This design was run with a modified .lib file in place of the original IHP SG13G2 PDK's. Gate delays, capacitances and power were changed (see the excerpt below), so these are not the results of the original IHP SG13G2. The PDK's .lef, .gds and wire RC files are unchanged.

===== config.mk =====
export PLATFORM = ihp-sg13g2
export DESIGN_NAME = word_serializer
export DESIGN_NICKNAME = d
export VERILOG_FILES = /design/src/rtl/word_serializer_pkg.sv /design/src/rtl/word_serializer.sv
export SDC_FILE = /design/constraint.sdc
export NUM_CORES = 1
export LEC_CHECK = 0
export BUFFER_PORTS_ARGS = -buffer_cell sg13g2_buf_2
export CAP_MARGIN = 20
export CELL_PAD_IN_SITES_DETAIL_PLACEMENT = 2
export CELL_PAD_IN_SITES_GLOBAL_PLACEMENT = 2
export CORE_AREA = 20 20 83 86
export DETAILED_ROUTE_END_ITERATION = 16
export DIE_AREA = 0 0 103 106
export LIB_FILES = /design/modified/sg13g2_stdcell_typ_1p20V_25C.lib
export MAX_ROUTING_LAYER = Metal4
export PLACE_DENSITY = 0.81
export SKIP_LAST_GASP = 1
export SYNTH_ARGS = -nofsm -noshare
export SYNTH_HDL_FRONTEND = slang
export SYNTH_SLANG_ARGS = --single-unit

===== constraint.sdc =====
create_clock -name clk -period 1 [get_ports clk]
set_input_delay 0.05 -clock clk [delete_from_list [all_inputs] [get_ports clk]]
set_output_delay 0.05 -clock clk [all_outputs]
set_load 0.1 [all_outputs]

===== src/rtl/word_serializer_pkg.sv =====
`default_nettype none
// ============================================================================
//  Module      : word_serializer_pkg
//  Description : Shared types and defaults for the word serializer.
//                Provides the 2-bit state encoding, the default word width
//                and the default idle line level.
//  Revision    : 1.0  initial release
// ============================================================================
package word_serializer_pkg;

    typedef enum logic [1:0] {
        ST_IDLE   = 2'd0,
        ST_SHIFT  = 2'd1,
        ST_PARITY = 2'd2
    } state_t;

    localparam int   DEFAULT_WIDTH    = 8;
    localparam logic DEFAULT_IDLE_BIT = 1'b0;

endpackage : word_serializer_pkg
`default_nettype wire


===== src/rtl/word_serializer.sv =====
`default_nettype none
// ============================================================================
//  Module      : word_serializer
//  Description : Parallel-to-serial converter. Accepts WIDTH-bit words over a
//                valid/ready handshake and emits them one bit per clock.
//                Optional macro WORD_SERIALIZER_PARITY_EN appends one even
//                parity bit (XOR of the word) after the data bits.
//  Ports       : clk       - clock, rising edge
//                rst       - synchronous active-high reset
//                in_data   - word to serialize (sampled on acceptance only)
//                in_valid  - in_data is valid
//                in_ready  - block can accept a word this cycle
//                ser_out   - serial bit stream (IDLE_BIT when not sending)
//                ser_valid - ser_out carries a live bit
//                busy      - a word is in flight
//  Revision    : 1.0  initial release
// ============================================================================
module word_serializer
    import word_serializer_pkg::*;
#(
    parameter int   WIDTH     = DEFAULT_WIDTH,
    parameter int   MSB_FIRST = 1,
    parameter logic IDLE_BIT  = DEFAULT_IDLE_BIT
) (
    input  logic             clk,
    input  logic             rst,
    input  logic [WIDTH-1:0] in_data,
    input  logic             in_valid,
    output logic             in_ready,
    output logic             ser_out,
    output logic             ser_valid,
    output logic             busy
);

    localparam int                 c_cnt_w    = $clog2(WIDTH);
    localparam logic [c_cnt_w-1:0] c_cnt_last = c_cnt_w'(WIDTH - 1);

    state_t             r_state;
    state_t             w_state_nxt;
    logic [WIDTH-1:0]   r_shreg;
    logic [WIDTH-1:0]   w_shreg_nxt;
    logic [c_cnt_w-1:0] r_cnt;
    logic [c_cnt_w-1:0] w_cnt_nxt;
    logic               r_ser_out;
    logic               w_ser_out_nxt;
    logic               r_ser_valid;
    logic               w_ser_valid_nxt;
    logic               r_busy;
    logic               w_ready;
    logic               w_accept;
`ifdef WORD_SERIALIZER_PARITY_EN
    logic               r_parity;
    logic               w_parity_nxt;
`endif

    // The first bit of a word is driven straight from in_data on the accept
    // edge, so the shift register only holds the remaining bits.
    logic               w_load_bit;
    logic [WIDTH-1:0]   w_load_rest;
    logic               w_shift_bit;
    logic [WIDTH-1:0]   w_shift_rest;

    generate
        if (MSB_FIRST != 0) begin : g_msb_first
            assign w_load_bit   = in_data[WIDTH-1];
            assign w_load_rest  = {in_data[WIDTH-2:0], 1'b0};
            assign w_shift_bit  = r_shreg[WIDTH-1];
            assign w_shift_rest = {r_shreg[WIDTH-2:0], 1'b0};
        end else begin : g_lsb_first
            assign w_load_bit   = in_data[0];
            assign w_load_rest  = {1'b0, in_data[WIDTH-1:1]};
            assign w_shift_bit  = r_shreg[0];
            assign w_shift_rest = {1'b0, r_shreg[WIDTH-1:1]};
        end
    endgenerate

    // Readiness depends only on registered state and rst, never on in_valid.
    always_comb begin
        w_ready = 1'b0;
        case (r_state)
            ST_IDLE:   w_ready = 1'b1;
`ifdef WORD_SERIALIZER_PARITY_EN
            ST_PARITY: w_ready = 1'b1;
`else
            ST_SHIFT:  w_ready = (r_cnt == c_cnt_last);
`endif
            default:   w_ready = 1'b0;
        endcase
    end

    assign in_ready = w_ready && !rst;
    assign w_accept = in_valid && in_ready;

    always_comb begin
        w_state_nxt     = ST_IDLE;
        w_shreg_nxt     = r_shreg;
        w_cnt_nxt       = r_cnt;
        w_ser_out_nxt   = IDLE_BIT;
        w_ser_valid_nxt = 1'b0;
`ifdef WORD_SERIALIZER_PARITY_EN
        w_parity_nxt    = r_parity;
`endif
        case (r_state)
            ST_SHIFT: begin
                if (r_cnt != c_cnt_last) begin
                    w_state_nxt     = ST_SHIFT;
                    w_shreg_nxt     = w_shift_rest;
                    w_cnt_nxt       = r_cnt + c_cnt_w'(1);
                    w_ser_out_nxt   = w_shift_bit;
                    w_ser_valid_nxt = 1'b1;
                end else begin
`ifdef WORD_SERIALIZER_PARITY_EN
                    w_state_nxt     = ST_PARITY;
                    w_ser_out_nxt   = r_parity;
                    w_ser_valid_nxt = 1'b1;
`endif
                end
            end
            default: ;
        endcase

        // Acceptance overrides the fall-back to IDLE; this is what makes
        // back-to-back words seamless.
        if (w_accept) begin
            w_state_nxt     = ST_SHIFT;
            w_shreg_nxt     = w_load_rest;
            w_cnt_nxt       = '0;
            w_ser_out_nxt   = w_load_bit;
            w_ser_valid_nxt = 1'b1;
`ifdef WORD_SERIALIZER_PARITY_EN
            w_parity_nxt    = ^in_data;
`endif
        end
    end

    always_ff @(posedge clk) begin
        if (rst) begin
            r_state     <= ST_IDLE;
            r_shreg     <= '0;
            r_cnt       <= '0;
            r_ser_out   <= IDLE_BIT;
            r_ser_valid <= 1'b0;
            r_busy      <= 1'b0;
        end else begin
            r_state     <= w_state_nxt;
            r_shreg     <= w_shreg_nxt;
            r_cnt       <= w_cnt_nxt;
            r_ser_out   <= w_ser_out_nxt;
            r_ser_valid <= w_ser_valid_nxt;
            r_busy      <= (w_state_nxt != ST_IDLE);
        end
    end

`ifdef WORD_SERIALIZER_PARITY_EN
    always_ff @(posedge clk) begin
        if (rst) begin
            r_parity <= 1'b0;
        end else begin
            r_parity <= w_parity_nxt;
        end
    end
`endif

    assign ser_out   = r_ser_out;
    assign ser_valid = r_ser_valid;
    assign busy      = r_busy;

endmodule : word_serializer
`default_nettype wire


===== ihp-sg13g2_excerpts/config.mk =====
# Excerpt of ihp-sg13g2/config.mk
# The design's config.mk overrides what is set with ?=.
export DONT_USE_CELLS += \
sg13g2_lgcp_1 \
sg13g2_sighold \
sg13g2_slgcp_1 \
sg13g2_dfrbp_2
export IO_PLACER_V ?= Metal2
export IO_PLACER_H ?= Metal3
export MIN_ROUTING_LAYER    ?= Metal2
export MAX_ROUTING_LAYER    ?= Metal5

===== ihp-sg13g2_excerpts/tech.lef =====
# Excerpt of ihp-sg13g2/lef/sg13g2_tech.lef
LAYER Metal1
  TYPE ROUTING ;
  DIRECTION HORIZONTAL ;
  PITCH 0.42 ;
  WIDTH 0.16 ;
END Metal1
LAYER Metal2
  TYPE ROUTING ;
  DIRECTION VERTICAL ;
  PITCH 0.48 ;
  WIDTH 0.20 ;
END Metal2
LAYER Metal3
  TYPE ROUTING ;
  DIRECTION HORIZONTAL ;
  PITCH 0.42 ;
  WIDTH 0.20 ;
END Metal3
LAYER Metal4
  TYPE ROUTING ;
  DIRECTION VERTICAL ;
  PITCH 0.48 ;
  WIDTH 0.20 ;
END Metal4
LAYER Metal5
  TYPE ROUTING ;
  DIRECTION HORIZONTAL ;
  PITCH 0.42 ;
  WIDTH 0.20 ;
END Metal5
# Excerpt of ihp-sg13g2/lef/sg13g2_stdcell.lef
SITE CoreSite
  CLASS CORE ;
  SIZE 0.48 BY 3.78 ;
END CoreSite

===== ihp-sg13g2_excerpts/setRC.tcl =====
# Excerpt of ihp-sg13g2/setRC.tcl
# kohm/um and pF/um, for estimates until the routed wires are extracted.
set_layer_rc -layer Metal2 -resistance 2.53519E-03 -capacitance 1.69121E-04
set_layer_rc -layer Metal3 -resistance 1.54329E-03 -capacitance 1.82832E-04
set_layer_rc -layer Metal4 -resistance 6.31424E-04 -capacitance 1.66454E-04
set_layer_rc -layer Metal5 -resistance 6.84051E-04 -capacitance 8.57431E-05
set_wire_rc -signal -resistance 2.07259E-03 -capacitance 1.73072E-04
set_wire_rc -clock -resistance 2.48603E-03 -capacitance 1.44812E-04

===== ihp-sg13g2_excerpts/modified/cells.lib =====
/* modified .lib: these are not the original PDK's values */
/* An excerpt, not the whole library; the values are the modified ones that the flow read. Cells:
   for some kinds of gate, the type with the most total area after synthesis of run 1. It also
   covers part of the worst setup path after layout of run 1. Delay tables are given for some arcs
   of that path, cut to the rows and columns near its slews and loads. The other tables are samples,
   cut to their first index points. Everything else is left out. */
/* /design/modified/sg13g2_stdcell_typ_1p20V_25C.lib (modified) */
library (sg13g2_stdcell_typ_1p20V_25C) {
  delay_model : table_lookup;
  capacitive_load_unit (1,pf);
  leakage_power_unit : "1pW";
  time_unit : "1ns";
  voltage_unit : "1V";
  nom_voltage : 1.2;
  power_lut_template (POWER_7x7ds1) {
    variable_1 : input_transition_time;
    variable_2 : total_output_net_capacitance;
  }
  lu_table_template (TIMING_DELAY_7x7ds1) {
    variable_1 : input_net_transition;
    variable_2 : total_output_net_capacitance;
  }
  power_lut_template (passive_POWER_7x1ds1) {
    variable_1 : input_transition_time;
  }
  cell (sg13g2_a21oi_2) {
    area : 14.5152;
    pin (Y) {
      direction : "output";
      function : "!((A1*A2)+B1)";
      timing () {
        related_pin : "A2";
        timing_sense : negative_unate;
        timing_type : combinational;
        cell_rise (TIMING_DELAY_7x7ds1) {
          index_1 ("0.0186, 0.0966, 0.174, 0.3294");
          index_2 ("0.001, 0.0468");
          values ( \
            "0.0387565, 0.141149", \
            "0.0596969, 0.166331", \
            "0.0718467, 0.187485", \
            "0.0874327, 0.224854" \
          );
        }
      }
    }
    pin (A1) {
      direction : "input";
      capacitance : 0.00447604;
      rise_capacitance : 0.00443374;
      fall_capacitance : 0.00451833;
    }
    pin (A2) {
      direction : "input";
      capacitance : 0.00468182;
      rise_capacitance : 0.00475195;
      fall_capacitance : 0.00461168;
    }
    pin (B1) {
      direction : "input";
      capacitance : 0.00434288;
      rise_capacitance : 0.00445187;
      fall_capacitance : 0.00423389;
    }
  }
  cell (sg13g2_a221oi_1) {
    area : 14.5152;
    cell_leakage_power : 112.078;
    pin (Y) {
      direction : "output";
      function : "!((A1*A2)+(B1*B2)+C1)";
      internal_power () {
        related_pin : "C1";
        rise_power (POWER_7x7ds1) {
          index_1 ("0.0186, 0.0966");
          index_2 ("0.001, 0.0234");
          values ( \
            "0.00424936, 0.00460564", \
            "0.00408598, 0.00433315" \
          );
        }
      }
    }
    pin (A1) {
      direction : "input";
      capacitance : 0.00228424;
      rise_capacitance : 0.00226476;
      fall_capacitance : 0.00230372;
    }
    pin (A2) {
      direction : "input";
      capacitance : 0.0023119;
      rise_capacitance : 0.00234909;
      fall_capacitance : 0.00227473;
    }
    pin (B1) {
      direction : "input";
      capacitance : 0.00225189;
      rise_capacitance : 0.00224548;
      fall_capacitance : 0.00225829;
    }
    pin (B2) {
      direction : "input";
      capacitance : 0.00232585;
      rise_capacitance : 0.00237564;
      fall_capacitance : 0.00227607;
    }
    pin (C1) {
      direction : "input";
      capacitance : 0.00219904;
      rise_capacitance : 0.00225869;
      fall_capacitance : 0.00213939;
    }
  }
  cell (sg13g2_and2_1) {
    area : 9.072;
    cell_leakage_power : 77.0616;
    pin (X) {
      direction : "output";
      function : "(A*B)";
      timing () {
        related_pin : "A";
        timing_sense : positive_unate;
        timing_type : combinational;
        cell_rise (TIMING_DELAY_7x7ds1) {
          index_1 ("0.0186, 0.0966, 0.174");
          index_2 ("0.001, 0.0234");
          values ( \
            "0.0490601, 0.0999607", \
            "0.0728805, 0.124501", \
            "0.0885121, 0.140744" \
          );
        }
      }
    }
    pin (A) {
      direction : "input";
      capacitance : 0.00264426;
      rise_capacitance : 0.00264614;
      fall_capacitance : 0.00264237;
    }
    pin (B) {
      direction : "input";
      capacitance : 0.00263756;
      rise_capacitance : 0.00269308;
      fall_capacitance : 0.00258205;
    }
  }
  cell (sg13g2_buf_1) {
    area : 7.2576;
    cell_leakage_power : 58.468;
    pin (X) {
      direction : "output";
      function : "A";
      timing () {
        related_pin : "A";
        timing_sense : positive_unate;
        timing_type : combinational;
        cell_fall (TIMING_DELAY_7x7ds1) {
          index_1 ("0.0186, 0.0966");
          index_2 ("0.001, 0.0234, 0.039");
          values ( \
            "0.0542792, 0.111128, 0.147057", \
            "0.0880457, 0.1464, 0.182398" \
          );
        }
      }
    }
    pin (A) {
      direction : "input";
      capacitance : 0.00219549;
      rise_capacitance : 0.00222395;
      fall_capacitance : 0.00216703;
    }
  }
  cell (sg13g2_buf_4) {
    area : 14.5152;
    pin (X) {
      direction : "output";
      function : "A";
      timing () {
        related_pin : "A";
        timing_sense : positive_unate;
        timing_type : combinational;
        cell_rise (TIMING_DELAY_7x7ds1) {
          index_1 ("0.0186, 0.0966, 0.174");
          index_2 ("0.0936, 0.156");
          values ( \
            "0.150866, 0.196209", \
            "0.195035, 0.240141", \
            "0.227974, 0.272907" \
          );
        }
      }
    }
    pin (A) {
      direction : "input";
      capacitance : 0.00359109;
      rise_capacitance : 0.00374342;
      fall_capacitance : 0.00343876;
    }
  }
  cell (sg13g2_dfrbpq_1) {
    area : 48.9888;
    cell_leakage_power : 285.889;
    pin (Q) {
      direction : "output";
      function : "IQ";
      timing () {
        related_pin : "CLK";
        timing_sense : non_unate;
        timing_type : rising_edge;
        cell_rise (TIMING_DELAY_7x7ds1) {
          index_1 ("0.0186, 0.0966");
          index_2 ("0.001, 0.0234");
          values ( \
            "0.139118, 0.197185", \
            "0.172556, 0.231135" \
          );
        }
      }
    }
    pin (CLK) {
      direction : "input";
      capacitance : 0.00271429;
      rise_capacitance : 0.00290996;
      fall_capacitance : 0.002486;
      internal_power () {
        rise_power (passive_POWER_7x1ds1) {
          index_1 ("0.0186, 0.0966");
          values ( \
            "0.0121515, 0.0117266" \
          );
        }
      }
    }
    pin (D) {
      direction : "input";
      capacitance : 0.00139123;
      rise_capacitance : 0.00138134;
      fall_capacitance : 0.00140113;
    }
    pin (RESET_B) {
      direction : "input";
      capacitance : 0.00498493;
      rise_capacitance : 0.00499466;
      fall_capacitance : 0.00497681;
    }
    ff (IQ,IQN) {
      clear : "RESET_B'";
      clocked_on : "CLK";
      next_state : "D";
    }
  }
  cell (sg13g2_inv_1) {
    area : 5.4432;
    cell_leakage_power : 43.4722;
    pin (Y) {
      direction : "output";
      function : "!(A)";
      timing () {
        related_pin : "A";
        timing_sense : negative_unate;
        timing_type : combinational;
        cell_rise (TIMING_DELAY_7x7ds1) {
          index_1 ("0.0186, 0.0966");
          index_2 ("0.001, 0.0234");
          values ( \
            "0.0199478, 0.08235", \
            "0.0386384, 0.123558" \
          );
        }
      }
    }
    pin (A) {
      direction : "input";
      capacitance : 0.00295347;
      rise_capacitance : 0.00300678;
      fall_capacitance : 0.00290018;
    }
  }
  cell (sg13g2_mux2_1) {
    area : 18.144;
    cell_leakage_power : 137.95;
    pin (X) {
      direction : "output";
      function : "(!S*A0)+(S*A1)";
      timing () {
        related_pin : "A0";
        timing_sense : positive_unate;
        timing_type : combinational;
        cell_rise (TIMING_DELAY_7x7ds1) {
          index_1 ("0.0186, 0.0966, 0.174");
          index_2 ("0.001, 0.0234");
          values ( \
            "0.0583219, 0.110455", \
            "0.0845385, 0.136917", \
            "0.102379, 0.155416" \
          );
        }
      }
    }
    pin (A0) {
      direction : "input";
      capacitance : 0.00269713;
      rise_capacitance : 0.00273832;
      fall_capacitance : 0.00265594;
    }
    pin (A1) {
      direction : "input";
      capacitance : 0.00279807;
      rise_capacitance : 0.00283909;
      fall_capacitance : 0.00275705;
    }
    pin (S) {
      direction : "input";
      capacitance : 0.0048988;
      rise_capacitance : 0.00494369;
      fall_capacitance : 0.00485391;
    }
  }
  cell (sg13g2_nand2b_1) {
    area : 9.072;
    cell_leakage_power : 90.0326;
    pin (Y) {
      direction : "output";
      function : "!(!A_N*B)";
      internal_power () {
        related_pin : "B";
        rise_power (POWER_7x7ds1) {
          index_1 ("0.0186, 0.0966");
          index_2 ("0.001, 0.0234, 0.039");
          values ( \
            "0.00175189, 0.00188318, 0.00186072", \
            "0.00162783, 0.00177008, 0.0017908" \
          );
        }
      }
    }
    pin (A_N) {
      direction : "input";
      capacitance : 0.00177132;
      rise_capacitance : 0.00179496;
      fall_capacitance : 0.00174769;
    }
    pin (B) {
      direction : "input";
      capacitance : 0.00239004;
      rise_capacitance : 0.00248353;
      fall_capacitance : 0.00229656;
    }
  }
  cell (sg13g2_nand3_1) {
    area : 9.072;
    pin (Y) {
      direction : "output";
      function : "!(A*B*C)";
      timing () {
        related_pin : "A";
        timing_sense : negative_unate;
        timing_type : combinational;
        cell_fall (TIMING_DELAY_7x7ds1) {
          index_1 ("0.0186, 0.0966");
          index_2 ("0.001, 0.0234, 0.039");
          values ( \
            "0.03119, 0.127973, 0.194047", \
            "0.0492886, 0.154128, 0.220579" \
          );
        }
      }
    }
    pin (A) {
      direction : "input";
      capacitance : 0.00227502;
      rise_capacitance : 0.00230343;
      fall_capacitance : 0.0022466;
    }
    pin (B) {
      direction : "input";
      capacitance : 0.0023775;
      rise_capacitance : 0.00246078;
      fall_capacitance : 0.00229422;
    }
    pin (C) {
      direction : "input";
      capacitance : 0.00235354;
      rise_capacitance : 0.0024492;
      fall_capacitance : 0.00225789;
    }
  }
  cell (sg13g2_nor2b_1) {
    area : 9.072;
    cell_leakage_power : 108.114;
    pin (Y) {
      direction : "output";
      function : "!(A+!B_N)";
      timing () {
        related_pin : "A";
        timing_sense : negative_unate;
        timing_type : combinational;
        cell_rise (TIMING_DELAY_7x7ds1) {
          index_1 ("0.0186, 0.0966, 0.174");
          index_2 ("0.001, 0.0234");
          values ( \
            "0.0282576, 0.13447", \
            "0.0466033, 0.162688", \
            "0.056493, 0.189442" \
          );
        }
      }
    }
    pin (A) {
      direction : "input";
      capacitance : 0.00204644;
      rise_capacitance : 0.00209817;
      fall_capacitance : 0.00199471;
    }
    pin (B_N) {
      direction : "input";
      capacitance : 0.00158615;
      rise_capacitance : 0.00160729;
      fall_capacitance : 0.00156502;
    }
  }
  cell (sg13g2_tiehi) {
    area : 7.2576;
    cell_leakage_power : 37.1623;
    pin (L_HI) {
      direction : "output";
      function : "1";
    }
  }
  cell (sg13g2_xor2_1) {
    area : 14.5152;
    cell_leakage_power : 182.969;
    pin (X) {
      direction : "output";
      function : "(A^B)";
      timing () {
        related_pin : "A";
        timing_sense : non_unate;
        timing_type : combinational;
        cell_rise (TIMING_DELAY_7x7ds1) {
          index_1 ("0.0186, 0.0966, 0.174");
          index_2 ("0.001, 0.0234, 0.039");
          values ( \
            "0.0663606, 0.215454, 0.317567", \
            "0.0986937, 0.252857, 0.355303", \
            "0.11848, 0.284342, 0.387645" \
          );
        }
      }
    }
    pin (A) {
      direction : "input";
      capacitance : 0.00568782;
      rise_capacitance : 0.00575551;
      fall_capacitance : 0.00562011;
    }
    pin (B) {
      direction : "input";
      capacitance : 0.00508425;
      rise_capacitance : 0.0051646;
      fall_capacitance : 0.00500391;
    }
  }
}

# results with the modified .lib
# Cells and area after synthesis of run 1, for the excerpt's cell types
# synth_cells_by_type
lib_cell	n	total_area_um2
dfrbpq_1	12	587.9
nand2b_1	13	117.9
a221oi_1	6	87.1
mux2_1	2	36.3
nor2b_1	3	27.2
buf_1	3	21.8
and2_1	2	18.1
buf_4	1	14.5
xor2_1	1	14.5
inv_1	2	10.9
nand3_1	1	9.1
tiehi	1	7.3
other types (10)	26	244.9
total	73	1197.4

# Worst setup path after layout of run 1, arc by arc
# Loads are pin plus wire capacitance. Wire resistance can move a delay away from a plain table lookup.
# layout_launch
kind	flip-flop to output port
launch_clk_at_ns	0.1692
# layout_path_arcs
lib_cell	arc	edge_in_out	input_wire_delay_ns	input_slew_ns	fanout	load_cap_pF	cell_delay_ns	t_out_ns
dfrbpq_1	CLK to Q	rise to rise	0.0000	0.0680	5	0.0206	0.2114	0.3806
nand3_1	A to Y	rise to fall	0.0001	0.0810	2	0.0064	0.0707	0.4514
buf_1	A to X	fall to fall	0.0000	0.0590	8	0.0314	0.1476	0.5990
a21oi_2	A2 to Y	fall to rise	0.0006	0.1062	2	0.0080	0.0777	0.6773
buf_4	A to X	rise to rise	0.0001	0.0491	1	0.1030	0.1740	0.8514
# layout_path_end
t_arrival_ns	0.8529
required_ns	0.9500
slack_ns	0.0971

# results with the modified .lib
==> results.py, run 1 <==
metrics = {
    "status": {
        "outcome": "finished clean",
    },
    "grt": {
        "antenna_found_initial": 0,
        "grtUsageTotal_pct": 5.05,
        "grt_max_degree": 9,
        "grt_pass1_wl_mm": 4.17,
        "overflow": 0,
        "grt_pass1_vias": 679,
    },
    "cts": {
        "cts_tree": "built",
        "clk_pin_slew_ns": 0.07,
        "clock_path_buffers": 2,
        "clk_latency_ns": 0.17,
        "htreeDepth": 1,
        "root_buffer": "buf_2",
        "cts_resized": 0,
        "postCtsHoldBufs": 0,
        "cts_buffers": 3,
        "postCtsSetupRepairBufs": 0,
        "cts_sinks": 12,
    },
    "place": {
        "pre_cts_slack_ns": 0.241,
        "dpl.hpwl_mm": 2.09,
        "port_buffers": 14,
        "place_congestion": 0.592,
    },
    "power_and_ir_drop": {
        "power_density_nw_per_um2": 696,
        "ir_drop_v": 0.00447,
        "total_leakage_power_uw": 0.0923,
    },
    "layout": {
        "layout.nets": 118,
        "final_layout_size_suffix_gt1_share_pct": 18.1,
        "final_cell_mix": "buf_2 (17), nand2b_1 (13), dfrbpq_1 (12), tiehi (12), buf_1 (8)",
        "final_common_cell": "buf_2",
        "n_antenna_cell": 0,
        "syn2layout_area_growth_pct": 22.3,
    },
    "floorplan": {
        "start_util_pct": 31.7,
        "boundaryPins": 15,
        "die_h_um": 106,
        "die_w_um": 103,
        "core_um2": 3770,
        "dieArea_um2": 10900,
        "row_count": 16,
        "n_tap_cell": 0,
    },
    "setup_path": {
        "ff2ff_setup_slack_ns": 0.28,
        "crit_chain": "nand3_1 -> buf_1 -> a21oi_2 -> buf_4",
        "cp_num_buf_inv": 2,
        "path_class": "reg -> out",
        "slowest_stage": "dfrbpq_1",
        "crit_arrival_ns": 0.85,
        "cp-start-kind": "flop",
        "critical-path-max-stage-delay_ns": 0.21,
        "cp.required_ns": 0.95,
        "r2r_cells": 4,
        "cp.depth": 4,
        "end_kind": "primary output",
        "crit_fanout": 8,
        "path_delay_family": "buffers and inverters",
    },
    "synthesis": {
        "ys_types": 22,
        "syn_area_per_cell_um2": 16.4,
        "ys_warn_count": 1,
        "synth-seq-cells": 12,
        "yosysSeqAreaShare_pct": 49.1,
        "synthCells": 73,
        "synth_area_um2": 1200,
    },
    "sta": {
        "fanout_violations": 0,
        "slew-limit-headroom_pct": 91.1,
        "setup_viol": 0,
        "finalCritPeriodShare_pct": 90.3,
        "post-route-min-period_ns": 0.903,
        "setup_tns_ns": 0,
        "hold_slack_ns": 0.0302,
        "finalHoldViolCount": 0,
        "rsz0062_at_grt": "no",
        "tightestPinTransition_ns": 0.224,
        "fin_ws_ns": 0.0971,
        "fmax_ghz": 1.11,
        "fin_skew_ns": 0.000284,
        "drv_slew": 0,
    },
    "drt": {
        "drt-pass1-iter-count": 4,
        "antenna_left": 0,
        "drc_errors": 0,
        "vias": 616,
        "avgViaCountPerCell": 5.87,
        "post_drt_wl_per_cell_um": 24.8,
        "routed_wirelength_mm": 2.61,
        "drt_iter0_drc": 26,
    },
    "run": {
        "maxCapViolCount": 0,
    },
    "worst_hold_path": {
        "worstHoldPathType": "in -> reg",
        "whs_path_depth": 2,
    },
}
==> state kept, by name, summed over array words and instances, names as in the netlist <==
name / cells
r_shreg: 7
ser_valid: 1
r_cnt: 3
ser_out: 1
==> layout make-up <==
type	instances	area (um^2)
clock buffers	3	27.2
fillers	272	2310
inverters	2	10.9
multi-input cells	53	552
flip-flops and latches	12	588
tie cells	12	87.1
repair buffers	23	200
==> cells in the mapped netlist <==
library cell	count	area [um^2]
xor2_1	1	14.5
nand2b_1	13	118
mux2_1	2	36.3
nand2_1	7	50.8
buf_4	1	14.5
a221oi_1	6	87.1
nor3_1	2	18.1
and3_1	1	12.7
and2_1	2	18.1
tiehi	1	7.26
a21o_1	1	12.7
inv_1	2	10.9
dfrbpq_1	12	588
nand3b_1	1	12.7
buf_2	1	9.07
nand4_1	6	65.3
buf_1	3	21.8
nand3_1	1	9.07
nor2b_1	3	27.2
nor2_1	2	14.5
a22oi_1	2	21.7
a21oi_1	3	27.2
==> metrics by stage <==
step	instances	power (uW)	cell area [um^2]	utilization, %
after floorplan	84	856	1280	-
after global placement	102	889	1430	37.9
after detailed placement	102	896	1430	37.9
after CTS	105	1030	1460	38.7
after global routing	105	1060	1460	38.8
final	105	1020	1460	38.8
==> per-layer routing <==
metal / wire, um / part of all wire (%) / global-route usage, %
Metal2: 1590 / 61 / 10.9
Metal3: 950 / 36 / 4.51
Metal4: 69 / 2.6 / 0
Metal5: 0 / 0 / -
==> where the power goes <==
| group | internal (uW) | switching, uW |
|---|---|---|
| registers | 745 | 13.1 |
| logic | 44.7 | 80.3 |
| clock network | 41.5 | 94.3 |
| total | 831 | 188 |
==> worst register-to-register path: cells and delay by family, from the launching register on <==
kind / cells / stage delay [ns]
compound gates: 1 / 0.13
buf+inv: 1 / 0.15
flops: 1 / 0.21
simple gates: 2 / 0.13
==> worst paths after layout <==
path	from	endpoint
setup reg to reg	r_cnt[0]	r_shreg[4]
setup / recovery	r_cnt[0]	in_ready
hold reg to reg	r_shreg[2]	r_shreg[3]
hold / removal	rst	ser_valid
==> cells by family after synthesis <==
logic type	synth area share [%]
buffers and inverters	4.70
AO/OA/AOI/OAI	12.4
AND/OR/NAND/NOR	28.9
other	0.606
XOR/XNOR	1.21
flip-flops	49.1
multiplexers	3.03
Note: power is estimated with default switching activity, not from simulation.
==> run 2, diff against run 1 <==
--- a/config.mk
+++ b/config.mk
@@ -15,6 +15,7 @@
 export LIB_FILES = /design/modified/sg13g2_stdcell_typ_1p20V_25C.lib
 export MAX_ROUTING_LAYER = Metal4
 export PLACE_DENSITY = 0.81
+export RECOVER_POWER = 25
 export SKIP_LAST_GASP = 1
 export SYNTH_ARGS = -nofsm -noshare
 export SYNTH_HDL_FRONTEND = slang
==> constraint.sdc (replaced) <==
create_clock -name clk -period 0.9 [get_ports clk]
set_input_delay 0.045 -clock clk [delete_from_list [all_inputs] [get_ports clk]]
set_output_delay 0.045 -clock clk [all_outputs]
set_load 0.1 [all_outputs]
# results with the modified .lib
==> results.py, run 2 (same netlist as run 1, synthesis figures left out) <==
metrics = {
    "status": {
        "outcome": "finished clean",
    },
    "floorplan": {
        "die_w_um": 103,
        "boundaryPins": 15,
        "start_util_pct": 31.7,
        "row_count": 16,
        "die_h_um": 106,
        "core_um2": 3770,
        "dieArea_um2": 10900,
        "n_tap_cell": 0,
    },
    "setup_path": {
        "crit_arrival_ns": 0.74,
        "cp_num_buf_inv": 1,
        "end_kind": "primary output",
        "cp.required_ns": 0.85,
        "critical-path-max-stage-delay_ns": 0.21,
        "cp-start-kind": "flop",
        "path_class": "reg -> out",
        "path_delay_family": "flip-flops",
        "slowest_stage": "dfrbpq_1",
        "crit_chain": "nand3_1 -> a21oi_2 -> buf_4",
        "crit_fanout": 5,
    },
    "sta": {
        "drv_slew": 0,
        "slew-limit-headroom_pct": 82.8,
        "setup_tns_ns": 0,
        "fin_ws_ns": 0.115,
        "finalHoldViolCount": 0,
        "setup_viol": 0,
        "finalCritPeriodShare_pct": 87.2,
        "rsz0062_at_grt": "no",
        "tightestPinTransition_ns": 0.431,
        "hold_slack_ns": 0.0284,
        "fin_skew_ns": 0.00513,
        "fanout_violations": 0,
        "fmax_ghz": 1.27,
        "post-route-min-period_ns": 0.785,
    },
    "cts": {
        "clock_path_buffers": 2,
        "postCtsSetupRepairBufs": 0,
        "root_buffer": "buf_2",
        "cts_buffers": 3,
        "cts_sinks": 12,
        "clk_pin_slew_ns": 0.07,
        "postCtsHoldBufs": 0,
        "htreeDepth": 1,
        "cts_tree": "built",
        "clk_latency_ns": 0.18,
    },
    "drt": {
        "drc_errors": 0,
        "antenna_left": 0,
        "post_drt_wl_per_cell_um": 25.7,
        "wl_metal2_mm": 1.73,
        "routed-wl-metal4_um": 6,
        "drt_iter0_drc": 45,
        "drt-pass1-iter-count": 4,
        "routed_wirelength_mm": 2.70,
        "vias": 601,
        "wl_metal3_um": 965,
        "avgViaCountPerCell": 5.72,
    },
    "layout": {
        "reg_top3": "r_shreg: 7 flops, r_cnt: 3 flops",
        "syn2layout_area_growth_pct": 22.0,
        "largest_reg_flops": 7,
        "final_layout_size_suffix_gt1_share_pct": 16.2,
        "n_antenna_cell": 0,
        "final_common_cell": "buf_2",
        "layout.nets": 117,
        "final_cell_mix": "buf_2 (15), nand2b_1 (13), dfrbpq_1 (12), tiehi (12), buf_1 (10)",
        "regMostFlops": "r_shreg",
    },
    "grt": {
        "grt_pass1_vias": 651,
        "grt_max_degree": 9,
        "grtUsageTotal_pct": 5.16,
        "grt_pass1_wl_mm": 4.30,
        "antenna_found_initial": 0,
        "overflow": 0,
    },
    "power_and_ir_drop": {
        "p_sw_uw": 217,
        "power_density_nw_per_um2": 785,
        "combPwrFrac_pct": 12.2,
        "clockPowerShare_pct": 14.4,
        "ir_drop_v": 0.00512,
        "switching_share_pct": 18.9,
        "power_frac_seq_pct": 73.4,
        "total_leakage_power_uw": 0.0940,
        "power.internal_uw": 930,
        "total_power_uw": 1150,
    },
    "place": {
        "port_buffers": 14,
        "place_congestion": 0.593,
        "dpl.hpwl_mm": 2.09,
        "pre_cts_slack_ns": 0.166,
    },
    "run": {
        "maxCapViolCount": 0,
    },
    "worst_hold_path": {
        "worstHoldPathType": "in -> reg",
    },
}
run 2: changes by cell type in the layout (fill, tap and decap cells not counted):
cell,change
buf_1,+2
buf_2,-2
run 2: through the flow:
step	instance area [um^2]	util, %	cells
after floorplan	1280	-	84
after global placement	1420	37.7	101
after detailed placement	1420	37.7	101
after CTS	1460	38.7	105
after global routing	1460	38.7	105
final	1460	38.7	105
run 2: power by group through the flow:
stage	Sequential (uW)	Combinational (uW)	Clock, uW
after floorplan	873	80.3	0
after global placement	857	131	0
after detailed placement	859	136	0
after CTS	842	140	174
after global routing	842	155	192
final	842	140	165
run 2: path summary, 6_finish.rpt:
kind                                 start          to  slack (ns)  cells after the start
worst max-delay path              r_cnt[0]    in_ready        0.12                      3
worst min-delay path                   rst   ser_valid        0.03                      2
worst max register to register    r_cnt[0]  r_shreg[5]        0.14                      4
worst min register to register  r_shreg[2]  r_shreg[3]        0.25                      2
run 2: layout make-up:
type / count / area [um^2]
flip-flops and latches: 12 / 588
multi-input cells: 53 / 552
repair buffers: 22 / 189
clock buffers: 4 / 34.5
inverters: 2 / 10.9
tie cells: 12 / 87.1
fillers: 261 / 2310
run 2: timing repair:
action	CTS	global route
endpoints found under the hold margin	0	0
resized for setup	0	1
setup endpoints to repair	0	1
run 2: routing by layer:
layer	GRT usage, %	vias up	share of wire (%)
Metal5	-	-	0
Metal4	0	0	0.22
Metal3	4.51	3	36
Metal2	11.2	277	64
Metal1	-	321	-
run 2: worst register-to-register path, stage by stage, from the launching register on:
cell	delay, ns
dfrbpq_1	0.21
nand3_1	0.10
buf_1	0.15
a221oi_1	0.14
nand2b_1	0.06
==> run 3, diff against run 2 <==
--- a/config.mk
+++ b/config.mk
@@ -5,6 +5,7 @@
 export SDC_FILE = /design/constraint.sdc
 export NUM_CORES = 1
 export LEC_CHECK = 0
+export ABC_AREA = 1
 export BUFFER_PORTS_ARGS = -buffer_cell sg13g2_buf_2
 export CAP_MARGIN = 20
 export CELL_PAD_IN_SITES_DETAIL_PLACEMENT = 2
@@ -14,9 +15,11 @@
 export DIE_AREA = 0 0 103 106
 export LIB_FILES = /design/modified/sg13g2_stdcell_typ_1p20V_25C.lib
 export MAX_ROUTING_LAYER = Metal4
-export PLACE_DENSITY = 0.81
+export PLACE_DENSITY = 0.83
 export RECOVER_POWER = 25
+export REMOVE_ABC_BUFFERS = 1
 export SKIP_LAST_GASP = 1
 export SYNTH_ARGS = -nofsm -noshare
 export SYNTH_HDL_FRONTEND = slang
 export SYNTH_SLANG_ARGS = --single-unit
+export TNS_END_PERCENT = 1
# results with the modified .lib
==> results.py, run 3 <==
metrics = {
    "status": {
        "outcome": "finished clean",
    },
    "cts": {
        "clk_latency_ns": 0.17,
        "htreeDepth": 1,
        "postCtsHoldBufs": 0,
        "clk_pin_slew_ns": 0.07,
        "cts_buffers": 3,
        "cts_tree": "built",
        "cts_sinks": 12,
        "root_buffer": "buf_2",
        "clock_path_buffers": 2,
    },
    "synthesis": {
        "synth-seq-cells": 12,
        "synth_area_um2": 1200,
        "synth_compound_area_share_pct": 5.01,
        "synth_comb_area_leader": "simple AND/OR/NAND/NOR gates",
        "yosys.area_share.simple_pct": 36.9,
        "yosysSeqAreaShare_pct": 49.2,
        "yosysMostFrequentCell": "nand2_1",
        "ys_types": 19,
        "syn_area_per_cell_um2": 14.8,
        "synthTopCellsByCount": "nand2_1 (17), dfrbpq_1 (12), nor2_1 (10)",
        "ys_warn_count": 1,
        "synthMuxAreaShare_pct": 0,
        "yosysTopAreaCell": "dfrbpq_1",
        "synth-main-ff-cell": "dfrbpq_1",
        "synth.area.top_cells": "dfrbpq_1 (49%), nand2_1 (10%), nand4_1 (6.4%)",
        "synthCells": 81,
        "synth_xor_area_share_pct": 1.21,
        "synth_top_area_share_pct": 49.2,
    },
    "grt": {
        "overflow": 0,
        "grt_max_degree": 9,
        "grtUsageTotal_pct": 4.53,
        "grt_pass1_vias": 623,
        "grt_pass1_wl_mm": 3.77,
        "antenna_found_initial": 0,
    },
    "setup_path": {
        "crit_chain": "nand3_1 -> nand2_2 -> inv_2 -> nor2_2 -> buf_16",
        "path_class": "reg -> out",
        "crit_fanout": 8,
        "timing.rr.end": "ser_out",
        "cp_num_buf_inv": 2,
        "end_kind": "primary output",
        "slowest_stage": "dfrbpq_1",
        "critical-path-max-stage-delay_ns": 0.19,
        "cp.required_ns": 0.85,
        "ff2ff_setup_slack_ns": 0.13,
        "crit_arrival_ns": 0.77,
        "cp-start-kind": "flop",
        "path_delay_family": "simple AND/OR/NAND/NOR gates",
        "r2r_cells": 7,
        "crit-reg2reg-launch": "r_cnt[2]",
    },
    "power_and_ir_drop": {
        "ir_drop_v": 0.00266,
        "total_leakage_power_uw": 0.0928,
        "power_density_nw_per_um2": 764,
    },
    "sta": {
        "drv_slew": 0,
        "post-route-min-period_ns": 0.819,
        "finalCritPeriodShare_pct": 91.0,
        "fin_ws_ns": 0.0809,
        "setup_viol": 0,
        "slew-limit-headroom_pct": 82.8,
        "fmax_ghz": 1.22,
        "fin_skew_ns": 0.00313,
        "finalHoldViolCount": 0,
        "fanout_violations": 0,
        "tightestPinTransition_ns": 0.431,
    },
    "layout": {
        "stdcell_area_um2": 1460,
        "reg_top3": "r_shreg: 7 flops, r_cnt: 3 flops",
        "layout.nets": 123,
        "regMostFlops": "r_shreg",
        "final_cell_mix": "nand2_1 (17), buf_2 (16), tiehi (12)",
        "final_layout_size_suffix_gt1_share_pct": 26.4,
        "syn2layout_area_growth_pct": 22.3,
        "n_antenna_cell": 0,
        "final_common_cell": "nand2_1",
        "largest_reg_flops": 7,
    },
    "floorplan": {
        "row_count": 16,
        "die_h_um": 106,
        "n_tap_cell": 0,
        "dieArea_um2": 10900,
        "die_w_um": 103,
        "core_um2": 3770,
        "boundaryPins": 15,
        "start_util_pct": 31.7,
    },
    "place": {
        "dpl.hpwl_mm": 1.94,
        "place_congestion": 0.629,
        "pre_cts_slack_ns": 0.109,
        "placed_cell_area_um2": 1420,
        "port_buffers": 14,
    },
    "drt": {
        "avgViaCountPerCell": 5.26,
        "drt-pass1-iter-count": 4,
        "drt_iter0_drc": 46,
        "antenna_left": 0,
        "vias": 579,
        "post_drt_wl_per_cell_um": 21.6,
        "drc_errors": 0,
        "routed_wirelength_mm": 2.38,
    },
    "worst_hold_path": {
        "min_to": "ser_out",
        "worstHoldPathType": "in -> reg",
        "holdCritStartpoint": "in_data[7]",
        "whs_path_depth": 3,
    },
    "run": {
        "maxCapViolCount": 0,
    },
}
[run 3: cell count changes after synthesis, moves of 3 or more]
cell,previous run,this run
nand2b_1,13,0
nand2_1,7,17
nor2_1,2,10
a221oi_1,6,0
nor2b_2,0,6
inv_1,2,7
nor2b_1,3,6
[run 3: how the worst max path moves through the flow]
stage,from,endpoint,depth (start not counted)
after floorplan,ser_valid,ser_out,5
after global placement,r_cnt[0],ser_out,6
after detailed placement,r_cnt[0],ser_out,6
after CTS,r_cnt[0],in_ready,5
after global routing,r_cnt[1],in_ready,5
final,r_cnt[2],in_ready,5
[run 3: cells by family (layout without fill, tap and decap cells)]
kind of cell	count (synthesis)	count (layout)
AND/OR/NAND/NOR	50	50
flip-flops	12	12
buffers and inverters	11	29
AO/OA/AOI/OAI	6	6
other	1	12
XOR/XNOR	1	1
[run 3: worst register-to-register path, stage delays in order (launching register included)]
cell      delay, ns
dfrbpq_1       0.19
nand3_1        0.07
nand2_2        0.06
inv_2          0.07
nor2_2         0.10
buf_1          0.09
nand3_1        0.04
a21oi_1        0.05
[run 3: where the power goes]
group | total, uW | internal (uW) | switching, uW
clock network | 149 | 46.0 | 103
logic | 144 | 53.2 | 90.6
registers | 824 | 817 | 7.61
total | 1120 | 916 | 201
[run 3: layout make-up]
type,instances,area (um^2)
Timing Repair Buffer,18,192
Sequential cell,12,590
Clock buffer,3,27.2
Inverter,8,47.2
Fill cell,274,2310
Multi-Input combinational cell,57,519
Tie cell,12,87.1
[run 3: routing by layer]
metal,vias up,track usage [%],wire length [um]
Metal3,12,4.48,933
Metal2,255,9.15,1400
Metal1,312,-,-
Metal4,0,0,46
Metal5,-,-,0
[run 3: stage by stage]
| stage | setup TNS, ns | total power [uW] | instances | hold WS, ns | util [%] |
|---|---|---|---|---|---|
| 2_1_floorplan | -3.90 | 931 | 89 | 0.0869 | - |
| 3_3_place_gp | 0 | 977 | 106 | 0.198 | 37.7 |
| 3_5_place_dp | 0 | 981 | 106 | 0.198 | 37.7 |
| 4_1_cts | 0 | 1130 | 109 | 0.0116 | 38.5 |
| 5_1_grt | -0.00823 | 1150 | 110 | 0.00924 | 38.8 |
| 6_report | 0 | 1120 | 110 | 0.0171 | 38.8 |
[run 3: timing repair]
item                                    CTS  global route
setup buffers                             0             1
resized for setup                         1             2
pin swaps                                 0             1
endpoints found under the setup margin    1             1
